==> config.mk <==
export PLATFORM = ihp-sg13g2
export DESIGN_NAME = vga_cmd_timing
export DESIGN_NICKNAME = d
export VERILOG_FILES = /design/src/rtl/vga_pkg.sv /design/src/rtl/vga_fifo_reader.sv /design/src/rtl/vga_cmd_timing.sv
export SDC_FILE = /design/constraint.sdc
export NUM_CORES = 1
export LEC_CHECK = 0
export BUFFER_PORTS_ARGS = -buffer_cell sg13g2_buf_2
export CORE_MARGIN = 20
export CORE_UTILIZATION = 50
export CTS_BUF_LIST = sg13g2_buf_16
export DETAILED_ROUTE_END_ITERATION = 12
export GPL_ROUTABILITY_DRIVEN = 1
export GPL_TIMING_DRIVEN = 0
export PLACE_DENSITY = 0.75
export SYNTH_ARGS = -nofsm -noshare
export SYNTH_HDL_FRONTEND = slang
export SYNTH_SLANG_ARGS = --single-unit
==> constraint.sdc <==
create_clock -name clk -period 3.6 [get_ports clk]
set_clock_uncertainty 0.05 [all_clocks]
set_input_delay 0.18 -clock clk [delete_from_list [all_inputs] [get_ports clk]]
set_output_delay 0.18 -clock clk [all_outputs]
set_load 0.01 [all_outputs]
==> src/rtl/vga_pkg.sv <==
// vga_pkg: command opcodes, FIFO reader state encoding and 800x600 default timing.
package vga_pkg;
    typedef enum logic [1:0] {
        OP_RED   = 2'b00,
        OP_GREEN = 2'b01,
        OP_BLUE  = 2'b10,
        OP_MODE  = 2'b11
    } opcode_e;
    typedef enum logic [1:0] {RD_IDLE, RD_STROBE, RD_LATCH, RD_RECOVER} rd_state_e;
    localparam int DEF_H_VISIBLE = 800;
    localparam int DEF_H_FRONT   = 40;
    localparam int DEF_H_SYNC    = 128;
    localparam int DEF_H_BACK    = 88;
    localparam int DEF_V_VISIBLE = 600;
    localparam int DEF_V_FRONT   = 1;
    localparam int DEF_V_SYNC    = 4;
    localparam int DEF_V_BACK    = 23;
endpackage

==> src/rtl/vga_fifo_reader.sv <==
// vga_fifo_reader: strobes an external FIFO with an active-low read and emits each byte with a 1-cycle valid.
module vga_fifo_reader
    import vga_pkg::*;
#(
    parameter int RD_ACCESS = 3
) (
    input  logic       clk,
    input  logic       nrst,
    input  logic [7:0] disp_cmd_in,
    input  logic       nef_in,
    output logic       disp_cmd_rd,
    output logic [7:0] cmd_o,
    output logic       cmd_valid_o
);
    localparam int CW = $clog2(RD_ACCESS + 1);
    rd_state_e     state_q;
    logic [CW-1:0] cnt_q;
    logic          rd_q, valid_q, nef_meta_q, nef_sync_q;
    logic [7:0]    cmd_q;
    // RECOVER spans the two-flop latency so a just-emptied FIFO is never re-strobed
    always_ff @(posedge clk or negedge nrst) begin
        if (!nrst) begin
            state_q    <= RD_IDLE;
            cnt_q      <= '0;
            rd_q       <= 1'b1;
            valid_q    <= 1'b0;
            cmd_q      <= '0;
            nef_meta_q <= 1'b0;
            nef_sync_q <= 1'b0;
        end else begin
            {nef_sync_q, nef_meta_q} <= {nef_meta_q, nef_in};
            valid_q <= 1'b0;
            case (state_q)
                RD_IDLE: if (nef_sync_q) begin
                    state_q <= RD_STROBE;
                    rd_q    <= 1'b0;
                    cnt_q   <= '0;
                end
                RD_STROBE: begin
                    cnt_q <= cnt_q + 1'b1;
                    if (cnt_q == CW'(RD_ACCESS - 1)) state_q <= RD_LATCH;
                end
                RD_LATCH: begin
                    cmd_q   <= disp_cmd_in;
                    valid_q <= 1'b1;
                    rd_q    <= 1'b1;
                    cnt_q   <= '0;
                    state_q <= RD_RECOVER;
                end
                RD_RECOVER: begin
                    cnt_q <= cnt_q + 1'b1;
                    if (cnt_q == CW'(1)) state_q <= RD_IDLE;
                end
                default: state_q <= RD_IDLE;
            endcase
        end
    end
    assign disp_cmd_rd = rd_q;
    assign cmd_o       = cmd_q;
    assign cmd_valid_o = valid_q;
endmodule

==> src/rtl/vga_cmd_timing.sv <==
// vga_cmd_timing: VGA sync/colour generator driven by byte commands from an external FIFO.
// Define VGA_GRADIENT_EN to compile in the gradient colour mode (opcode 11).
module vga_cmd_timing
    import vga_pkg::*;
#(
    parameter int H_VISIBLE = DEF_H_VISIBLE,
    parameter int H_FRONT   = DEF_H_FRONT,
    parameter int H_SYNC    = DEF_H_SYNC,
    parameter int H_BACK    = DEF_H_BACK,
    parameter int V_VISIBLE = DEF_V_VISIBLE,
    parameter int V_FRONT   = DEF_V_FRONT,
    parameter int V_SYNC    = DEF_V_SYNC,
    parameter int V_BACK    = DEF_V_BACK,
    parameter int TICK_DIV  = 4,
    parameter bit HSYNC_POL = 1'b1,
    parameter bit VSYNC_POL = 1'b1,
    parameter int COLOR_W   = 4,
    parameter int RD_ACCESS = 3
) (
    input  logic               clk,
    input  logic               nrst,
    input  logic [7:0]         disp_cmd_in,
    input  logic               nef_in,
    output logic               disp_cmd_rd,
    output logic               hsync,
    output logic               vsync,
    output logic [COLOR_W-1:0] red,
    output logic [COLOR_W-1:0] green,
    output logic [COLOR_W-1:0] blue,
    output logic               frame_start
);
    localparam int H_TOTAL = H_VISIBLE + H_FRONT + H_SYNC + H_BACK;
    localparam int V_TOTAL = V_VISIBLE + V_FRONT + V_SYNC + V_BACK;
    localparam int HW = $clog2(H_TOTAL);
    localparam int VW = $clog2(V_TOTAL);
    localparam int TW = TICK_DIV > 1 ? $clog2(TICK_DIV) : 1;
    logic [TW-1:0]             tick_q, tick_d;
    logic [HW-1:0]             h_q, h_d;
    logic [VW-1:0]             v_q, v_d;
    logic                      pix_stb, h_last, v_last, hs_q, vs_q, fs_q, visible, cmd_valid;
    logic [2:0][COLOR_W-1:0]   pend_q, act_q, rgb_q, rgb_d;
    logic [COLOR_W-1:0]        grad_mask;
    logic [7:0]                cmd;
    logic                      unused_cmd;
    vga_fifo_reader #(.RD_ACCESS(RD_ACCESS)) u_reader (
        .clk         (clk),
        .nrst        (nrst),
        .disp_cmd_in (disp_cmd_in),
        .nef_in      (nef_in),
        .disp_cmd_rd (disp_cmd_rd),
        .cmd_o       (cmd),
        .cmd_valid_o (cmd_valid)
    );
    assign unused_cmd = ^cmd;
    assign pix_stb = tick_q == TW'(TICK_DIV - 1);
    assign h_last  = h_q == HW'(H_TOTAL - 1);
    assign v_last  = v_q == VW'(V_TOTAL - 1);
    assign visible = h_q < HW'(H_VISIBLE) && v_q < VW'(V_VISIBLE);
    always_comb begin
        tick_d = pix_stb ? '0 : tick_q + 1'b1;
        h_d    = !pix_stb ? h_q : h_last ? '0 : h_q + 1'b1;
        v_d    = !(pix_stb && h_last) ? v_q : v_last ? '0 : v_q + 1'b1;
        rgb_d  = visible ? act_q & {3{grad_mask}} : '0;
    end
    always_ff @(posedge clk or negedge nrst) begin
        if (!nrst) begin
            tick_q <= '0;
            h_q    <= '0;
            v_q    <= '0;
            hs_q   <= ~HSYNC_POL;
            vs_q   <= ~VSYNC_POL;
            rgb_q  <= '0;
            fs_q   <= 1'b0;
        end else begin
            tick_q <= tick_d;
            h_q    <= h_d;
            v_q    <= v_d;
            fs_q   <= pix_stb && h_last && v_last;
            if (pix_stb) begin
                hs_q  <= (h_q >= HW'(H_VISIBLE + H_FRONT) && h_q <= HW'(H_VISIBLE + H_FRONT + H_SYNC - 1)) ? HSYNC_POL : ~HSYNC_POL;
                vs_q  <= (v_q >= VW'(V_VISIBLE + V_FRONT) && v_q <= VW'(V_VISIBLE + V_FRONT + V_SYNC - 1)) ? VSYNC_POL : ~VSYNC_POL;
                rgb_q <= rgb_d;
            end
        end
    end
    // Colour opcodes 00/01/10 double as the channel index; a write in the frame_start cycle lands next frame
    always_ff @(posedge clk or negedge nrst) begin
        if (!nrst) begin
            pend_q <= '0;
            act_q  <= '0;
        end else begin
            if (fs_q) act_q <= pend_q;
            if (cmd_valid && cmd[7:6] != OP_MODE) pend_q[cmd[7:6]] <= cmd[COLOR_W-1:0];
        end
    end
`ifdef VGA_GRADIENT_EN
    logic                 pend_mode_q, act_mode_q;
    logic [COLOR_W+4:0]   h_wide;
    assign h_wide    = (COLOR_W + 5)'(h_q);
    assign grad_mask = act_mode_q ? COLOR_W'(h_wide >> 5) : '1;
    always_ff @(posedge clk or negedge nrst) begin
        if (!nrst) begin
            pend_mode_q <= 1'b0;
            act_mode_q  <= 1'b0;
        end else begin
            if (fs_q) act_mode_q <= pend_mode_q;
            if (cmd_valid && cmd[7:6] == OP_MODE) pend_mode_q <= cmd[0];
        end
    end
`else
    assign grad_mask = '1;
`endif
    assign hsync       = hs_q;
    assign vsync       = vs_q;
    assign red         = rgb_q[0];
    assign green       = rgb_q[1];
    assign blue        = rgb_q[2];
    assign frame_start = fs_q;
endmodule

### Yosys cells after proc, flatten, opt, wreduce, memory -nomap -nowiden

Cells that the tools add are included.

| word-level totals | value |
|---|---|
| register bits | 78 |
| logic and storage cells | 76 |

| operators by class | value |
|---|---|
| $add $sub $neg | 4 |
| order comparisons | 8 |
| equal/unequal tests | 12 |
| multiplexer cells | 18 |
| reduce and logical (&&, ||, !) cells | 12 |

Operators by type and width:

| cell | number |
|---|---|
| $bwmux 12 | 1 |
| $mux 12 | 1 |
| $add 11x1->11 const B | 1 |
| $eq 11x11->1 const B | 1 |
| $ge 11x10->1 const B | 1 |
| $le 11x10->1 const B | 1 |
| $lt 11x10->1 const B | 1 |
| $mux 11 | 1 |
| $add 10x1->10 const B | 1 |
| $eq 10x10->1 const B | 1 |
| $ge 10x10->1 const B | 1 |
| $le 10x10->1 const B | 1 |
| $lt 10x10->1 const B | 1 |
| $mux 10 | 1 |
| $mux 2 | 5 |
| $demux 4 s2 | 1 |
| $eq 2x2->1 const B | 4 |
| $pmux 2 s4 | 1 |
| $logic_and 1x1->1 | 7 |
| $ne 2x1->1 const B | 3 |
| $pmux 2 s3 | 1 |
| $add 2x1->2 const B | 2 |
| $eq 2x1->1 const B | 2 |
| $mux 1 | 4 |
| 10 further kinds | 10 |

### Depth between registers and ports, before layout

Gate-level depths: netlist of the first run.

| depth | value |
|---|---|
| word-level depth | 5 |
| mapped depth | 7 |
| gate-level depth less buffers | 5 |

### Modules after synthesis

A second synthesis of the first run with hierarchy kept.

| unflattened totals | value |
|---|---|
| cell total of the unflattened synthesis | 286 |
| area, all modules | 5949.3 µm² |

Modules (own cells, without submodules):

| module | instances | cells an instance | area an instance (µm²) | seq. area each (µm²) |
|---|---|---|---|---|
| vga_cmd_timing | 1 | 242 | 4822.6 | 3037.3 |
| vga_fifo_reader | 1 | 44 | 1126.7 | 783.8 |

### Least setup slack after synthesis of the first run

Ideal clock, no wire load.

| timing path | value |
|---|---|
| path kind | reg2reg |
| start | reg tick_q[0] |
| end | reg v_q[5] |
| library setup time | 0.119 ns |
| arrival time | 1.178 ns |
| data required time | 3.431 ns |
| path slack | 2.253 ns |
| cell stages (with the launch flop) | 7 |
| period minus slack after synthesis | 1.347 ns |
| cells stage by stage | dfrbpq_1 and4_2 nand4_1 or3_1 buf_4 a21o_1 a21o_1 |

| on the way | value |
|---|---|
| longest elaborated chain between the ends | 2 |

Ends and longest elaborated chain:

| what | RTL line | source |
|---|---|---|
| start, declared | vga_cmd_timing.sv:37 | `logic [TW-1:0] tick_q, tick_d;` |
| start signal, assigned | vga_cmd_timing.sv:75 | `tick_q <= tick_d;` |
| $eq 2x2->1 | vga_cmd_timing.sv:55 | `assign pix_stb = tick_q == TW'(TICK_DIV - 1);` |
| $logic_and 1x1->1 | vga_cmd_timing.sv:62 | `v_d = !(pix_stb && h_last) ? v_q : v_last ? '0 : v_q + 1'b1;` |
| end signal, assigned | vga_cmd_timing.sv:77 | `v_q <= v_d;` |
| end, declared | vga_cmd_timing.sv:39 | `logic [VW-1:0] v_q, v_d;` |

Every way passes these cells.
A chain may end at the register's enable or synchronous reset.

### Worst setup path after layout of the first run

| timing path | value |
|---|---|
| start | reg tick_q[0] |
| end | reg v_q[8] |

Same word-level chain as after synthesis.

==> results of run 1 <==
-- per-layer routing --
layer	GRT usage	wire, um
Metal4	0	173
Metal5	0	0
Metal2	0.145	4540
Metal3	0.0897	3640
-- cell type report --
cell class              instances  area, um2  share of cell area
clock inverters                 4       21.8             0.00314
plain buffers                   9       72.6              0.0105
multi-input cells             177       1870               0.269
repair buffers                 45        379              0.0546
clock buffers                  17        771               0.111
flip-flops and latches         76       3720               0.536
inverters                      20        109              0.0157
-- power by group --
| part | total (uW) | internal [uW] | switching, uW |
|---|---|---|---|
| logic | 148 | 92.0 | 55.8 |
| registers | 1380 | 1320 | 64.2 |
| clock network | 945 | 683 | 262 |
| total | 2470 | 2090 | 382 |
-- worst max path at each step --
stage	startpoint	end	slack (ns)
2_1_floorplan	tick_q[0]$_DFF_PN0_	v_q[5]$_DFFE_PN0P_	2.25
3_3_place_gp	tick_q[0]$_DFF_PN0_	v_q[8]$_DFFE_PN0P_	2.10
3_5_place_dp	tick_q[0]$_DFF_PN0_	v_q[8]$_DFFE_PN0P_	2.05
4_1_cts	tick_q[0]$_DFF_PN0_	v_q[8]$_DFFE_PN0P_	2.04
5_1_grt	tick_q[1]$_DFF_PN0_	v_q[8]$_DFFE_PN0P_	1.93
6_report	tick_q[0]$_DFF_PN0_	v_q[8]$_DFFE_PN0P_	2.05
-- synth_stat cells (2+ instances only) --
cell,n,area [um2]
mux2_1,19,345
and2_1,4,36.3
a21oi_1,4,36.3
dfrbpq_1,76,3720
nor2_1,11,79.8
buf_1,8,58.1
and4_1,2,29.0
inv_1,20,109
nand2b_1,2,18.1
xnor2_1,13,189
nand4_1,7,76.2
xor2_1,4,58.1
nor2b_1,5,45.4
o21ai_1,36,327
nand3_1,9,81.6
nand3b_1,2,25.4
nand2_1,38,276
nor4_1,3,32.7
a21o_1,6,76.2
nor3_1,5,45.4
-- cell families (layout without fill, tap and decap cells) --
kind of cell	count (synthesis)	count (layout)
AND/OR/NAND/NOR	94	94
multiplexers	19	19
flip-flops	76	76
XOR/XNOR	17	17
AO/OA/AOI/OAI	47	47
buffers and inverters	29	95
-- per-stage QoR --
step / cell area [um2] / util / hold WS (ns) / cells
detailed placement: 6130 / 0.561 / 0.137 / 326
global placement: 5990 / 0.548 / 0.136 / 306
finish: 6940 / 0.635 / 0.110 / 348
floorplan: 5770 / - / 0.134 / 282
global route: 6940 / 0.635 / 0.0943 / 348
CTS: 6940 / 0.635 / 0.0937 / 348
-- worst max-delay path, delay by kind of cell (launching register included) --
kind	cells	cell delay, ns
xor gates and xnor gates	1	0.12
and+or+nand+nor	4	1.05
DFF	1	0.22
-- flip-flops by register name (all words and copies together), names as in the netlist, 4 cells and up --
signal and count:
v_q 10, blue 4, act_q 12, green 4
h_q 11, red 4, u_reader.cmd_o 6, pend_q 12
-- timing repair --
item | 4_1_cts | 5_1_grt
hold buffers | 1 | 0
endpoints found under the setup margin | 0 | 0
hold endpoints to repair | 1 | 0
==> flow_summary_export.csv, run 1 <==
group,metric,value,unit
die,core_area,10900,um2
grt,grt_pass1_vias,2197,
critical_path,crit_chain,"and4_2 -> nand4_1 -> nor3_2 -> nand4_1 -> xnor2_1",
layout,mostFrequentLayoutCell,"dfrbpq_1",
routing,ant_nets,0,
layout,drive_gt1_frac,0.129,
routing,wl_per_cell,24.0,um
placement,dpl_worst_slack,2.05,ns
clocking,clk_latency,0.21,ns
yosys,syn_area,5770,um2
die,row_count,27,
clocking,clockBufferDepth,2,
sta,rsz0062_at_grt,"false",
die,io_pins,27,
sta,max_freq,644,MHz
sta,drv_slew,0,
power_and_ir_drop,power-per-cell-area,356,nW/um2
layout,layout.nets,357,
critical_path,slowest_delay,0.35,ns
sta,finalCritPeriodShare,0.431,
grt,grt_pass1_wl,13700,um
worst_hold_path,holdPathEnd,"u_reader.cmd_o[0]$_DFFE_PN0P_",
sta,fin_tns_setup,0,ns
routing,drt_iter0_markers,112,
yosys,syn_inst,282,
worst_hold_path,min_path_type,"in -> reg",
yosys,synth.mux.area_fraction,0.0597,
outcome,violations,"max-fanout violations",
critical_path,reg2reg_depth,5,
critical_path,start_kind,"flop",
layout,num_antenna_cells,0,
critical_path,critical_path_arrival,1.59,ns
critical_path,worstSetupEndpointType,"flop",
layout,nFillCells,519,
sta,hold_viol,0,
grt,overflow,0,
clocking,post-cts-setup-buffers,0,
routing,dr.pass1.iters,4,
yosys,synth_xor_area_frac,0.0428,
critical_path,critPathSlowestCell,"nand4_1",
grt,grt_max_degree,17,
routing,drc,0,
die,fp.dieH,147,um
grt,grtUsageTotal,0.0570,
yosys,ys_seq_area_frac,0.645,
flow_run,cap_violations,0,
layout,final_cell_mix,"dfrbpq_1, nand2_1, o21ai_1",
yosys,synthSimpleGateAreaFrac,0.143,
critical_path,cp_max_fo,6,
clocking,tritoncts,"built",
die,taps,0,
critical_path,reg2reg_slack,2.05,ns
die,start_util,0.528,
critical_path,timing.rr.start,"tick_q[0]$_DFF_PN0_",
power_and_ir_drop,max-vdd-ir-drop,3.54,mV
routing,vias,2130,
placement,dpl.hpwl,5990,um
routing,drt-total-wl,8360,um
yosys,synth_compound_area_frac,0.0780,
yosys,synth_comb_area_leader,"simple AND/OR/NAND/NOR gates",
clocking,cts.sinks,76,
yosys,synth_ff_type,"dfrbpq_1",
clocking,cts_root_buf,"buf_16",
clocking,htree_levels,4,
yosys,ys_types,28,
critical_path,worstPathRequired,3.64,ns
yosys,synth.ff_latch_count,76,
yosys,synth_area_per_cell,20.5,um2
sta,slew_headroom,0.851,
layout,syn2layout_area_growth,20.3,%
yosys,syn_nets,293,
worst_hold_path,holdPathStages,2,
sta,drv_fanout,1,
critical_path,crit_top_cell,"nand4_1",
sta,worst_pin_slew,0.374,ns
sta,fin_ws,2.05,ns
power_and_ir_drop,leakage,0.298,uW
power_and_ir_drop,finalPower,2470,uW
placement,port_buffers,24,
clocking,path_clk_slew,0.02,ns
yosys,ys.warnings.count,1,
critical_path,reg2reg_to,"v_q[8]$_DFFE_PN0P_",
clocking,cts_buffers,17,
worst_hold_path,hp-start,"disp_cmd_in[0]",
routing,avgViaCountPerCell,6.12,
die,fp.dieW,147,um
die,dieArea,21700,um2
sta,finalSetupViolations,0,
grt,antenna_found_initial,0,
clocking,cts_resized,0,
placement,gp_congestion,0.486,
sta,post-route-min-period,1.55,ns
outcome,status,"finished with violations",
critical_path,worstSetupPathType,"reg -> reg",
Power figures use the tool's default switching activity.
==> inputs of run 2 (changes only) <==
Settings changed: ABC_AREA from default to 1.
Clock period 3.6 ns to 1.6 ns, I/O delays scaled along.
==> run 2 against run 1 <==
The run still ends with max-fanout violations unresolved. Non-clock buffer count is 8 higher. First-iteration DRC count is 13% lower. Flip-flop and latch count stayed put. Final cell count is 12% higher. Largest power group unchanged.
==> flow_summary_export.csv, run 2 <==
group,metric,value,unit
sta,drv_slew,0,
die,fp.dieH,148,um
layout,multiInputGateArea,1860,um2
layout,top_regs,"act_q (12), pend_q (12), h_q (11)",
critical_path,start_kind,"flop",
clocking,path_clk_slew,0.02,ns
sta,hold_viol,0,
sta,post-route-min-period,1.43,ns
routing,drt_iter0_markers,98,
critical_path,crit_buf_inv,2,
placement,dpl.hpwl,6260,um
critical_path,worstPathRequired,1.63,ns
clocking,post-cts-setup-buffers,0,
yosys,synth_common_cells,"dfrbpq_1, nand2_1, o21ai_1, inv_1, nor2_1",
routing,avgViaCountPerCell,5.88,
yosys,synth_ff_type,"dfrbpq_1",
critical_path,cp_max_fo,8,
sta,finalCritPeriodShare,0.896,
routing,drt-total-wl,8590,um
clocking,cts_buffers,17,
die,dieArea,22000,um2
grt,grt_pass1_vias,2409,
layout,final_cell_mix,"dfrbpq_1, nand2_1, o21ai_1",
grt,use_metal4,0,
routing,drc,0,
die,fp.dieW,148,um
critical_path,critical_path_arrival,1.46,ns
worst_hold_path,holdPathStages,0,
clocking,cts.sinks,76,
sta,max_freq,697,MHz
sta,slew_headroom,0.880,
yosys,ys.warnings.count,1,
grt,grtUsageTotal,0.0567,
routing,ant_nets,0,
worst_hold_path,holdPathEnd,"u_reader.nef_sync_q$_DFF_PN0_",
yosys,syn_area,5870,um2
outcome,violations,"max-fanout violations",
sta,finalSetupViolations,0,
sta,worst_pin_slew,0.302,ns
clocking,cts_resized,0,
yosys,ys_types,22,
die,taps,0,
yosys,yosysMostFrequentCell,"dfrbpq_1",
worst_hold_path,min_path_type,"reg -> reg",
grt,grtUsagemetal3,0.0893,
outcome,status,"finished with violations",
routing,wl_per_cell,22.0,um
clocking,cts_root_buf,"buf_16",
layout,num_antenna_cells,0,
critical_path,reg2reg_depth,8,
yosys,synth_area_leaders,"dfrbpq_1, nand2_1, o21ai_1, mux2_1, inv_1",
clocking,clockBufferDepth,2,
routing,dr.pass1.iters,4,
die,start_util,0.533,
layout,regArea,3720,um2
layout,drive_gt1_frac,0.123,
grt,grt_max_degree,17,
clocking,tritoncts,"built",
clocking,htree_levels,4,
grt,use_metal2,0.144,
critical_path,reg2reg_slack,0.17,ns
yosys,syn_inst,318,
yosys,syn_nets,329,
sta,rsz0062_at_grt,"false",
power_and_ir_drop,power-per-cell-area,779,nW/um2
yosys,synth_area_per_cell,18.5,um2
placement,gp_congestion,0.491,
critical_path,slowest_delay,0.22,ns
critical_path,crit_top_cell,"nand2_2",
critical_path,crit_chain,"nand2_2 -> nor3_2 -> nand2_2 -> nor2_2 -> buf_8 -> buf_1 -> nand4_1 -> xnor2_1",
critical_path,worstSetupEndpointType,"flop",
layout,mostFrequentLayoutCell,"dfrbpq_1",
die,row_count,27,
yosys,synth_top_area_share,0.634,
critical_path,startpoint,"h_q[0]$_DFFE_PN0P_",
flow_run,cap_violations,0,
yosys,ys_seq_area_frac,0.634,
critical_path,cpLargestDelayFamily,"simple AND/OR/NAND/NOR gates",
critical_path,timing.rr.start,"h_q[0]$_DFFE_PN0P_",
power_and_ir_drop,max-vdd-ir-drop,6.66,mV
placement,port_buffers,24,
grt,antenna_found_initial,0,
power_and_ir_drop,leakage,0.298,uW
worst_hold_path,hp-start,"u_reader.nef_meta_q$_DFF_PN0_",
sta,drv_fanout,1,
sta,fin_tns_setup,0,ns
clocking,clk_latency,0.21,ns
critical_path,worstSetupPathType,"reg -> reg",
power_and_ir_drop,finalPower,5570,uW
routing,vias,2294,
grt,top_usage_layer,"Metal2",
layout,syn2layout_area_growth,21.6,%
yosys,synth.ff_latch_count,76,
die,io_pins,27,
layout,nFillCells,506,
critical_path,critPathSlowestCell,"dfrbpq_1",
yosys,synth_largest_area_cell,"dfrbpq_1",
layout,layout.nets,399,
critical_path,reg2reg_to,"v_q[7]$_DFFE_PN0P_",
grt,overflow,0,
sta,fin_hold_ws,0.144,ns
grt,grt_pass1_wl,14100,um
die,core_area,11000,um2
run 2: cell types whose count changed in the layout (fill, tap and decap cells not counted), sizes merged, moves of 4 or more:
cell | previous run | this run
a21o | 6 | 0
a21oi | 4 | 11
and2 | 4 | 0
dlygate4sd3 | 1 | 7
inv | 24 | 39
mux2 | 19 | 12
nand2 | 38 | 61
nand3 | 9 | 14
nor2 | 12 | 22
o21ai | 36 | 40
run 2: area by class of cell:
cell class / count / area share
timing repair buffer: 51 / 0.0668
buffer: 11 / 0.0135
sequential: 76 / 0.521
clock inverter: 4 / 0.00305
clock buffer: 17 / 0.108
multi-input combinational: 196 / 0.260
inverter: 35 / 0.0269
run 2: cells by family after synthesis:
kind of cell / synth area share
flops: 0.634
mux: 0.0371
buf+inv: 0.0491
compound gates: 0.0788
xor+xnor: 0.0346
simple gates: 0.166
run 2: repair_timing:
action	in CTS	in global routing
hold buffers	7	0
hold endpoints to repair	7	0
endpoints found under the setup margin	0	0
run 2: metal layers:
| metal | vias up | routed length [um] | share of wire |
|---|---|---|---|
| Metal5 | - | 0 | 0 |
| Metal4 | 0 | 89 | 0.010 |
| Metal3 | 19 | 3800 | 0.44 |
| Metal2 | 1027 | 4700 | 0.55 |
| Metal1 | 1248 | - | - |
run 2: per-stage QoR:
stage	std cells	util	worst slack, ns	area, um2
after floorplan	318	-	0.534	5870
after global placement	342	0.552	0.310	6090
after detailed placement	362	0.565	0.209	6230
after CTS	390	0.648	0.158	7140
after global routing	390	0.648	0.0415	7140
final	390	0.648	0.166	7140
run 2: how the worst max path moves through the flow:
stage	end	slack [ns]	cells past startpoint
floorplan	v_q[7]$_DFFE_PN0P_	0.53	7
global placement	h_q[9]$_DFFE_PN0P_	0.31	1
detailed placement	v_q[7]$_DFFE_PN0P_	0.21	8
CTS	v_q[7]$_DFFE_PN0P_	0.16	8
global route	v_q[7]$_DFFE_PN0P_	0.04	8
finish	v_q[7]$_DFFE_PN0P_	0.17	8
run 2: power breakdown:
| part | internal, uW | switching, uW | total, uW |
|---|---|---|---|
| Clock | 1540 | 604 | 2140 |
| Combinational | 162 | 246 | 408 |
| Sequential | 2940 | 78.5 | 3020 |
| Total | 4640 | 928 | 5570 |
